<file path="src/rtl/serial_adder.sv">
// rtl/serial_adder.sv - bit-serial adder driving one full-adder cell, LSB first
`timescale 1ns/1ps

module full_adder (
  input  logic a,
  input  logic b,
  input  logic ci,
  output logic s,
  output logic co
);

  // One-bit sum and carry of three inputs
  always_comb begin
    s  = a ^ b ^ ci;
    co = (a & b) | (a & ci) | (b & ci);
  end

endmodule

module serial_adder #(
  parameter int WIDTH = 8
) (
  input  logic             CLK,
  input  logic             RST_N,
  input  logic             START,
  input  logic [WIDTH-1:0] A,
  input  logic [WIDTH-1:0] B,
  input  logic             CI,
  output logic             BUSY,
  output logic             DONE,
  output logic [WIDTH-1:0] S,
  output logic             CO
);

  localparam int CW = (WIDTH > 1) ? $clog2(WIDTH) : 1;
  localparam logic [CW-1:0] LAST_BIT = CW'(WIDTH - 1);

  localparam logic [0:0] ST_IDLE = 1'b0;
  localparam logic [0:0] ST_RUN  = 1'b1;

  logic [0:0]       state;
  logic [WIDTH-1:0] a_sr;
  logic [WIDTH-1:0] b_sr;
  logic [WIDTH-1:0] res_sr;
  logic             carry;
  logic [CW-1:0]    cnt;
  logic [WIDTH-1:0] s_reg;
  logic             co_reg;
  logic             done_reg;

  logic             fa_s;
  logic             fa_co;
  logic [WIDTH-1:0] res_next;

  full_adder u_fa (
    .a  (a_sr[0]),
    .b  (b_sr[0]),
    .ci (carry),
    .s  (fa_s),
    .co (fa_co)
  );

  // Sum bits enter at the top so bit i lands in position i after WIDTH shifts
  always_comb begin
    res_next = {fa_s, res_sr[WIDTH-1:1]};
  end

  // Sequencer: accept operands in IDLE, process one bit per clock in RUN
  always_ff @(posedge CLK or negedge RST_N) begin
    if (!RST_N) begin
      state    <= ST_IDLE;
      a_sr     <= '0;
      b_sr     <= '0;
      res_sr   <= '0;
      carry    <= 1'b0;
      cnt      <= '0;
      s_reg    <= '0;
      co_reg   <= 1'b0;
      done_reg <= 1'b0;
    end else begin
      done_reg <= 1'b0;
      case (state)
        ST_IDLE: begin
          if (START) begin
            a_sr   <= A;
            b_sr   <= B;
            carry  <= CI;
            res_sr <= '0;
            cnt    <= '0;
            state  <= ST_RUN;
          end
        end
        default: begin
          res_sr <= res_next;
          carry  <= fa_co;
          a_sr   <= a_sr >> 1;
          b_sr   <= b_sr >> 1;
          cnt    <= cnt + 1'b1;
          if (cnt == LAST_BIT) begin
            s_reg    <= res_next;
            co_reg   <= fa_co;
            done_reg <= 1'b1;
            state    <= ST_IDLE;
          end
        end
      endcase
    end
  end

  // Outputs are straight register/state views, so reset clears them at once
  always_comb begin
    BUSY = (state == ST_RUN);
    DONE = done_reg;
    S    = s_reg;
    CO   = co_reg;
  end

endmodule

</file>
<file path="config.mk">
export PLATFORM = asap7
export DESIGN_NAME = serial_adder
export DESIGN_NICKNAME = d
export VERILOG_FILES = /design/src/rtl/serial_adder.sv
export SDC_FILE = /design/constraint.sdc
export NUM_CORES = 1
export LEC_CHECK = 0
export ABC_AREA = 1
export BUFFER_PORTS_ARGS = -buffer_cell BUFx4_ASAP7_75t_R
export CORE_MARGIN = 1
export CORE_UTILIZATION = 56
export CORNER = TC
export CTS_CLUSTER_SIZE = 8
export DETAILED_ROUTE_END_ITERATION = 12
export PLACE_DENSITY = 0.79
export REMOVE_ABC_BUFFERS = 1
export SLEW_MARGIN = 20
export SYNTH_ARGS = -nofsm -noshare
export SYNTH_HDL_FRONTEND = slang
export SYNTH_SLANG_ARGS = --single-unit
</file>
<file path="constraint.sdc">
# times in ps, capacitances in fF
create_clock -name CLK -period 300 [get_ports CLK]
set_input_delay 60 -clock CLK [delete_from_list [all_inputs] [get_ports CLK]]
set_output_delay 60 -clock CLK [all_outputs]
set_load 3 [all_outputs]
</file>
==> flow_metrics.env, run 1 <==
export IMPL_power_leakage_uw=0.02251
export IMPL_p_comb_share_pct=50.3
export IMPL_grt_pass1_vias=1776
export IMPL_synth_top_cell_area_share_pct=48.48
export IMPL_cts_resized=0
export IMPL_die_w_um=9.284
export IMPL_yosys_top_cells_count="DFFASRHQNx1 (38), INVx1 (38), NAND2x1 (32)"
export IMPL_worstSetupStartpoint="BUSY"
export IMPL_grt_start_max_net_pins=39
export IMPL_skew_ps=4.947
export IMPL_cts_sinks=38
export IMPL_cts_buffer_depth=2
export IMPL_drt_initial_drc_count=57
export IMPL_maxSlewViolCount=0
export IMPL_ys_warnings_count=1
export IMPL_rsz0062_at_grt="false"
export IMPL_drc=0
export IMPL_grt_use_m2_pct=14.78
export IMPL_setup_ws_ps=37.26
export IMPL_viasPerCell=5.592
export IMPL_crit_end="BUSY"
export IMPL_syn_area_um2=29.71
export IMPL_grt_use_m3_pct=13.72
export IMPL_layout_nets=272
export IMPL_cts_hold_buffers=0
export IMPL_io_pins=31
export IMPL_critPathKind="flop to output pin"
export IMPL_gr_total_overflow=0
export IMPL_coreArea_um2=50.80
export IMPL_r2r_slack_ps=60
export IMPL_m4_usage_pct=2.691
export IMPL_cp_arrival_ps=203
export IMPL_switching_share_pct=43.46
export IMPL_area_delta_synth_final_pct=19.09
export IMPL_dp_hpwl_um=297.5
export IMPL_diodes=0
export IMPL_cts_root_buffer="BUFx2"
export IMPL_ys_seq_area_share_pct=48.48
export IMPL_fin_setup_tns_ps=0
export IMPL_relSlewSlack_pct=61.59
export IMPL_synth_seq_cells=38
export IMPL_die_h_um=9.284
export IMPL_fp_dieArea_um2=86.19
export IMPL_ant_nets=0
export IMPL_io_buffer_count=30
export IMPL_hold_viol=0
export IMPL_synth_top_area_cell="DFFASRHQNx1"
export IMPL_routabilityCongestion=0.4985
export IMPL_insertion_delay_ps=53
export IMPL_cts_htree_levels=2
export IMPL_synth_cell_types=21
export IMPL_async_flop_share_pct=100.0
export IMPL_pwr_share_clk_pct=13.5
export IMPL_grt_pass1_wl_um=755
export IMPL_status="finished clean"
export IMPL_r2r_end="a_sr[1]"
export IMPL_routed_wl_um=420
export IMPL_min_path_type="input port to asynchronous set/reset pin"
export IMPL_drv_cap=0
export IMPL_cts_tree="done"
export IMPL_wire_per_inst_um=1.382
export IMPL_p_seq_share_pct=36.3
export IMPL_drive_above_1_share_pct=25.79
export IMPL_layout_worst_path_cycle_share_pct=87.58
export IMPL_ys_top_cells_by_area="DFFASRHQNx1 (48%), NAND2x1 (9.4%), AOI22x1 (7.4%), INVx1 (5.6%), NAND2x2 (4.9%)"
export IMPL_ys_flop_type="DFFASRHQNx1"
export IMPL_fin_util_pct=69.66
export IMPL_grt_use_total_pct=6.785
export IMPL_cts_made_buffers=5
export IMPL_fin_crit_ps=262.7
export IMPL_rows=26
export IMPL_vdd_drop_max_mv=4.087
export IMPL_cts_clk_slew_worst_paths_ps=35
export IMPL_post_cts_setup_buffer_count=0
export IMPL_worstPathRequired_ps=240
export IMPL_drt_first_pass_iters=3
export IMPL_report_final_setup_viol=0
export IMPL_max_freq_ghz=3.806
export IMPL_synth_cells=186
export IMPL_top_usage_layer="M2"
export IMPL_start_kind="flop"
export IMPL_regToRegStartpoint="BUSY"
export IMPL_crit_fanout=15
export IMPL_internal_power_uw=388.7
export IMPL_p_switching_uw=298.8
export IMPL_initial_core_util_pct=58.50
export IMPL_num_vias=1700
export IMPL_tightest_slew_ps=122.9
export IMPL_syn_avg_cell_area_um2=0.1598
export IMPL_r2r_cells=4
export IMPL_preCtsSetupSlack_ps=64.92
export IMPL_p_per_area_nw_per_um2=19430
export IMPL_critPathCaptureType="output pin"
[layout make-up]
type                            instances  area, um2
Timing Repair Buffer                   32      3.237
Clock buffer                            8     0.8165
Multi-Input combinational cell         97      11.98
Inverter                               39      1.764
Sequential cell                        38      14.41
Tap cell                               52      1.516
Fill cell                             235      15.41
Tie cell                               38      1.662
[cells by family after synthesis]
group                    after synthesis  synth area share, %
flip-flops                            38                48.48
AO/OA/AOI/OAI                         37                16.83
other                                  1               0.1472
adder cells (fa/ha/maj)                1               0.6869
buffers and inverters                 50                11.04
AND/OR/NAND/NOR                       59                22.82
[worst min-delay path by stage]
stage	cells after the start	from	to	slack (ps)
after floorplan	0	RST_N	BUSY	39
after global placement	3	S[1]	S[1]	66
after detailed placement	3	S[2]	S[2]	66
after CTS	1	RST_N	b_sr[0]	18
after global routing	1	RST_N	a_sr[2]	16
final	1	RST_N	S[6]	17
[sequential cells by signal (all words and copies together), names as in the netlist]
signal,count
BUSY,1
CO,1
DONE,1
b_sr,8
res_sr,7
S,8
a_sr,8
carry,1
cnt,3
[placed cells by master, fill, tap and decap left out, drive strengths merged]
| cell type | count |
|---|---|
| INV | 39 |
| BUF | 40 |
| AND3 | 1 |
| OA21 | 1 |
| NAND3 | 9 |
| TIEHI | 38 |
| AO22 | 9 |
| AND2 | 1 |
| OAI21 | 12 |
| NOR2 | 5 |
| FA | 1 |
| NOR3 | 1 |
| DFFASRHQN | 38 |
| NAND2 | 42 |
| AOI22 | 15 |
[worst max-delay path, cell delays in order (launching register included)]
cell and delay (ps):
DFFASRHQNx1 80, INVx5 31, BUFx4 37
[power groups by stage]
stage / registers [uW] / logic [uW] / clock network, uW
finish: 249 / 346 / 92.6
global route: 252 / 367 / 97.7
CTS: 250 / 349 / 94.0
detailed placement: 254 / 348 / 0
global placement: 253 / 344 / 0
floorplan: 261 / 270 / 0
[routing by layer]
metal  wire (um)  vias up
M4            37       18
M7             0        -
M6             0        0
M1             -      667
M5            13        0
M2           159      933
M3           209       82
[through the flow]
stage                     hold slack, ps  total power [uW]  std cells  area [um2]
after detailed placement           66.25             602.5        296       34.57
after global routing               15.84             716.7        304       35.39
final                              17.30             687.6        304       35.39
after floorplan                    38.84             530.8        212       29.82
after global placement             66.05             597.3        296       34.57
after CTS                          17.61             692.5        304       35.39
Note: power is estimated with default switching activity, not from simulation.
==> run 2, diff against run 1 <==
--- a/config.mk
+++ b/config.mk
@@ -7,7 +7,7 @@
 export LEC_CHECK = 0
 export ABC_AREA = 1
 export BUFFER_PORTS_ARGS = -buffer_cell BUFx4_ASAP7_75t_R
-export CORE_MARGIN = 1
+export CORE_MARGIN = 0.5
 export CORE_UTILIZATION = 56
 export CORNER = TC
 export CTS_CLUSTER_SIZE = 8
==> flow_metrics.env, run 2 (same netlist as run 1, synthesis figures left out) <==
export IMPL_post_cts_setup_buffer_count=0
export IMPL_rsz0062_at_grt="false"
export IMPL_relSlewSlack_pct=60.66
export IMPL_cts_htree_levels=2
export IMPL_p_comb_share_pct=50.4
export IMPL_rows=26
export IMPL_min_path_type="input port to asynchronous set/reset pin"
export IMPL_gr_total_overflow=0
export IMPL_max_freq_ghz=3.727
export IMPL_cts_buffer_depth=2
export IMPL_routed_wl_um=411
export IMPL_io_buffer_count=30
export IMPL_area_delta_synth_final_pct=19.09
export IMPL_ant_nets=0
export IMPL_io_pins=31
export IMPL_layout_nets=272
export IMPL_path_delay_family="flip-flops"
export IMPL_cp_slowest_stage_delay_ps=80
export IMPL_grt_pass1_vias=1698
export IMPL_die_h_um=8.284
export IMPL_switching_share_pct=43.45
export IMPL_layout_worst_path_cycle_share_pct=89.43
export IMPL_r2r_end="a_sr[3]"
export IMPL_cp_num_buf_inv=2
export IMPL_cts_root_buffer="BUFx2"
export IMPL_grt_use_total_pct=8.535
export IMPL_cts_clk_slew_worst_paths_ps=35
export IMPL_wire_per_inst_um=1.352
export IMPL_path_cells="INVx5 -> BUFx4"
export IMPL_regToRegStartpoint="BUSY"
export IMPL_grt_pass1_wl_um=729
export IMPL_drive_above_1_share_pct=25.79
export IMPL_status="finished clean"
export IMPL_multi_input_area_um2=11.98
export IMPL_m4_length_um=33
export IMPL_diodes=0
export IMPL_drv_cap=0
export IMPL_cts_made_buffers=5
export IMPL_p_seq_share_pct=36.2
export IMPL_drt_initial_drc_count=27
export IMPL_cts_resized=0
export IMPL_crit_slowest_cell="DFFASRHQNx1"
export IMPL_worstPathRequired_ps=240
export IMPL_final_cell_mix="DFFASRHQNx1 (38), TIEHIx1 (38), INVx1 (38)"
export IMPL_critPathCaptureType="output pin"
export IMPL_highest_layer="M5"
export IMPL_internal_power_uw=388.7
export IMPL_fin_setup_tns_ps=0
export IMPL_cp_arrival_ps=208
export IMPL_num_vias=1705
export IMPL_p_per_area_nw_per_um2=19420
export IMPL_regArea_um2=14.41
export IMPL_vdd_drop_max_mv=4.111
export IMPL_skew_ps=5.662
export IMPL_tightest_slew_ps=125.9
export IMPL_dp_hpwl_um=293.1
export IMPL_cts_hold_buffers=0
export IMPL_insertion_delay_ps=53
export IMPL_routabilityCongestion=0.5087
export IMPL_cts_tree="done"
export IMPL_maxSlewViolCount=0
export IMPL_drt_first_pass_iters=4
export IMPL_p_switching_uw=298.6
export IMPL_preCtsSetupSlack_ps=62.13
export IMPL_die_w_um=8.284
export IMPL_power_leakage_uw=0.02251
export IMPL_r2r_slack_ps=55
export IMPL_report_final_setup_viol=0
export IMPL_pwr_share_clk_pct=13.5
export IMPL_hold_viol=0
export IMPL_fillCellCount=269
export IMPL_m3_length_um=216
export IMPL_fin_crit_ps=268.3
export IMPL_viasPerCell=5.609
export IMPL_r2r_cells=4
export IMPL_initial_core_util_pct=58.50
export IMPL_setup_ws_ps=31.71
export IMPL_start_kind="flop"
export IMPL_grt_start_max_net_pins=39
export IMPL_cts_sinks=38
export IMPL_wl_m2_um=149
export IMPL_crit_fanout=17
export IMPL_coreArea_um2=50.80
export IMPL_fp_dieArea_um2=68.62
export IMPL_drc=0
export IMPL_critPathKind="flop to output pin"
-- run 2: cell counts in the layout (fill, tap and decap cells not counted) --
Identical to the previous run, type by type.
-- run 2: how the worst max path moves through the flow --
stage / slack, ps / startpoint / to / cells after the start
after floorplan: -35 / BUSY / a_sr[0] / 4
after global placement: 65 / BUSY / a_sr[2] / 4
after detailed placement: 62 / BUSY / b_sr[5] / 4
after CTS: 35 / BUSY / BUSY / 2
after global routing: 27 / BUSY / BUSY / 2
final: 32 / BUSY / BUSY / 2
-- run 2: area by class of cell --
type	instances	area share, %
sequential	38	40.71
timing repair buffer	32	9.147
multi-input combinational	97	33.87
inverter	39	4.986
tie	38	4.697
clock buffer	8	2.307
tap	52	4.285
-- run 2: power groups by stage --
stage	Sequential (uW)	Combinational, uW	Clock, uW
2_1_floorplan	261	270	0
3_3_place_gp	253	344	0
3_5_place_dp	254	347	0
4_1_cts	249	349	93.2
5_1_grt	252	365	96.9
6_report	249	346	92.7
-- run 2: per-layer routing --
metal	track usage, %	vias up
M7	0	-
M6	0	0
M5	2.879	0
M4	3.364	16
M3	16.59	77
M2	19.15	945
M1	-	667
-- run 2: per-stage QoR --
step | hold slack (ps) | power, uW | std cells | area [um2] | utilization (%)
after floorplan | 38.84 | 530.8 | 212 | 29.82 | -
after global placement | 65.99 | 597.2 | 296 | 34.57 | 68.05
after detailed placement | 66.56 | 601.0 | 296 | 34.57 | 68.05
after CTS | 18.45 | 690.8 | 304 | 35.39 | 69.66
after global routing | 16.19 | 713.1 | 304 | 35.39 | 69.66
final | 16.70 | 687.3 | 304 | 35.39 | 69.66
==> run 3, diff against run 2 <==
--- a/config.mk
+++ b/config.mk
@@ -14,6 +14,7 @@
 export DETAILED_ROUTE_END_ITERATION = 12
 export PLACE_DENSITY = 0.79
 export REMOVE_ABC_BUFFERS = 1
+export SETUP_SLACK_MARGIN = 50.0
 export SLEW_MARGIN = 20
 export SYNTH_ARGS = -nofsm -noshare
 export SYNTH_HDL_FRONTEND = slang
==> flow_metrics.env, run 3 (same netlist as run 1, synthesis figures left out) <==
export IMPL_r2r_cells=5
export IMPL_power_leakage_uw=0.02310
export IMPL_grt_start_max_net_pins=39
export IMPL_cts_buffer_depth=2
export IMPL_cts_hold_buffers=0
export IMPL_maxSlewViolCount=0
export IMPL_dp_hpwl_um=293.1
export IMPL_worstSetupStartpoint="BUSY"
export IMPL_start_kind="flop"
export IMPL_cts_htree_levels=2
export IMPL_report_final_setup_viol=0
export IMPL_num_vias=1709
export IMPL_critPathCaptureType="flop"
export IMPL_cts_root_buffer="BUFx2"
export IMPL_cts_clk_slew_worst_paths_ps=35
export IMPL_cp_num_cells=5
export IMPL_path_cells="INVx5 -> BUFx6f -> NOR2x2 -> NAND2x1 -> NAND2x2"
export IMPL_highest_layer="M5"
export IMPL_cts_sinks=38
export IMPL_io_buffer_count=30
export IMPL_worstPathRequired_ps=334
export IMPL_wl_m2_um=151
export IMPL_rows=26
export IMPL_hold_viol=0
export IMPL_cts_made_buffers=5
export IMPL_r2r_end="a_sr[4]"
export IMPL_cp_slowest_stage_delay_ps=78
export IMPL_die_w_um=8.284
export IMPL_fp_dieArea_um2=68.62
export IMPL_grt_pass1_wl_um=747
export IMPL_coreArea_um2=50.80
export IMPL_regToRegStartpoint="BUSY"
export IMPL_cts_tree="done"
export IMPL_cp_arrival_ps=272
export IMPL_ant_nets=0
export IMPL_wire_per_inst_um=1.371
export IMPL_final_cell_mix="DFFASRHQNx1 (38), TIEHIx1 (38), INVx1 (38)"
export IMPL_drive_above_1_share_pct=26.67
export IMPL_critPathKind="flop to flop"
export IMPL_min_path_type="input port to asynchronous set/reset pin"
export IMPL_skew_ps=5.506
export IMPL_routed_wl_um=421
export IMPL_gr_total_overflow=0
export IMPL_diodes=0
export IMPL_r2r_slack_ps=62
export IMPL_initial_core_util_pct=58.50
export IMPL_power_uw=699.0
export IMPL_vdd_drop_max_mv=4.121
export IMPL_cts_resized=0
export IMPL_crit_fanout=26
export IMPL_routabilityCongestion=0.5087
export IMPL_dp_cells=296
export IMPL_m3_length_um=219
export IMPL_cp_num_buf_inv=2
export IMPL_io_pins=31
export IMPL_insertion_delay_ps=54
export IMPL_drv_cap=0
export IMPL_fillCellCount=271
export IMPL_m4_length_um=37
export IMPL_layout_worst_path_cycle_share_pct=79.31
export IMPL_rsz0062_at_grt="false"
export IMPL_post_cts_setup_buffer_count=3
export IMPL_layout_nets=275
export IMPL_relSlewSlack_pct=61.12
export IMPL_p_per_area_nw_per_um2=19580
export IMPL_viasPerCell=5.567
export IMPL_path_delay_family="simple AND/OR/NAND/NOR gates"
export IMPL_grt_use_total_pct=8.755
export IMPL_drt_first_pass_iters=4
export IMPL_fin_crit_ps=237.9
export IMPL_stdcell_count=307
export IMPL_drc=0
export IMPL_area_delta_synth_final_pct=20.17
export IMPL_crit_slowest_cell="DFFASRHQNx1"
export IMPL_max_freq_ghz=4.203
export IMPL_status="finished clean"
export IMPL_die_h_um=8.284
export IMPL_tightest_slew_ps=124.4
export IMPL_drt_initial_drc_count=29
export IMPL_grt_pass1_vias=1730
## run 3: layout make-up
type / instances / area, um2 / share of cell area, %
Inverter: 39 / 1.764 / 4.941
Clock buffer: 8 / 0.8165 / 2.287
Timing Repair Buffer: 35 / 3.558 / 9.963
Tap cell: 52 / 1.516 / 4.247
Tie cell: 38 / 1.662 / 4.655
Multi-Input combinational cell: 97 / 11.98 / 33.56
Sequential cell: 38 / 14.41 / 40.34
## run 3: report_power, final
part	switching, uW	internal, uW
Combinational	221	136
Clock	47.5	45.2
Sequential	32.6	216
Total	302	397
## run 3: metal layers
layer / GRT usage [%] / vias up
M1: - / 673
M2: 19.62 / 930
M3: 17.15 / 88
M4: 3.364 / 18
M5: 2.879 / 0
M6: 0 / 0
M7: 0 / -
## run 3: stage by stage
stage	worst slack, ps	TNS (ps)	instance area [um2]	hold WS (ps)	utilization (%)
3_3_place_gp	65.03	0	34.57	65.99	68.05
2_1_floorplan	-34.84	-720.6	29.82	38.84	-
3_5_place_dp	62.13	0	34.57	66.56	68.05
5_1_grt	57.71	0	35.71	16.19	70.29
6_report	62.08	0	35.71	16.77	70.29
4_1_cts	64.99	0	35.71	18.45	70.29
## run 3: worst max-delay path by stage
stage,slack (ps),to
after detailed placement,62,b_sr[5]
after CTS,65,BUSY
after global placement,65,a_sr[2]
after global routing,58,a_sr[2]
final,62,a_sr[4]
after floorplan,-35,a_sr[0]
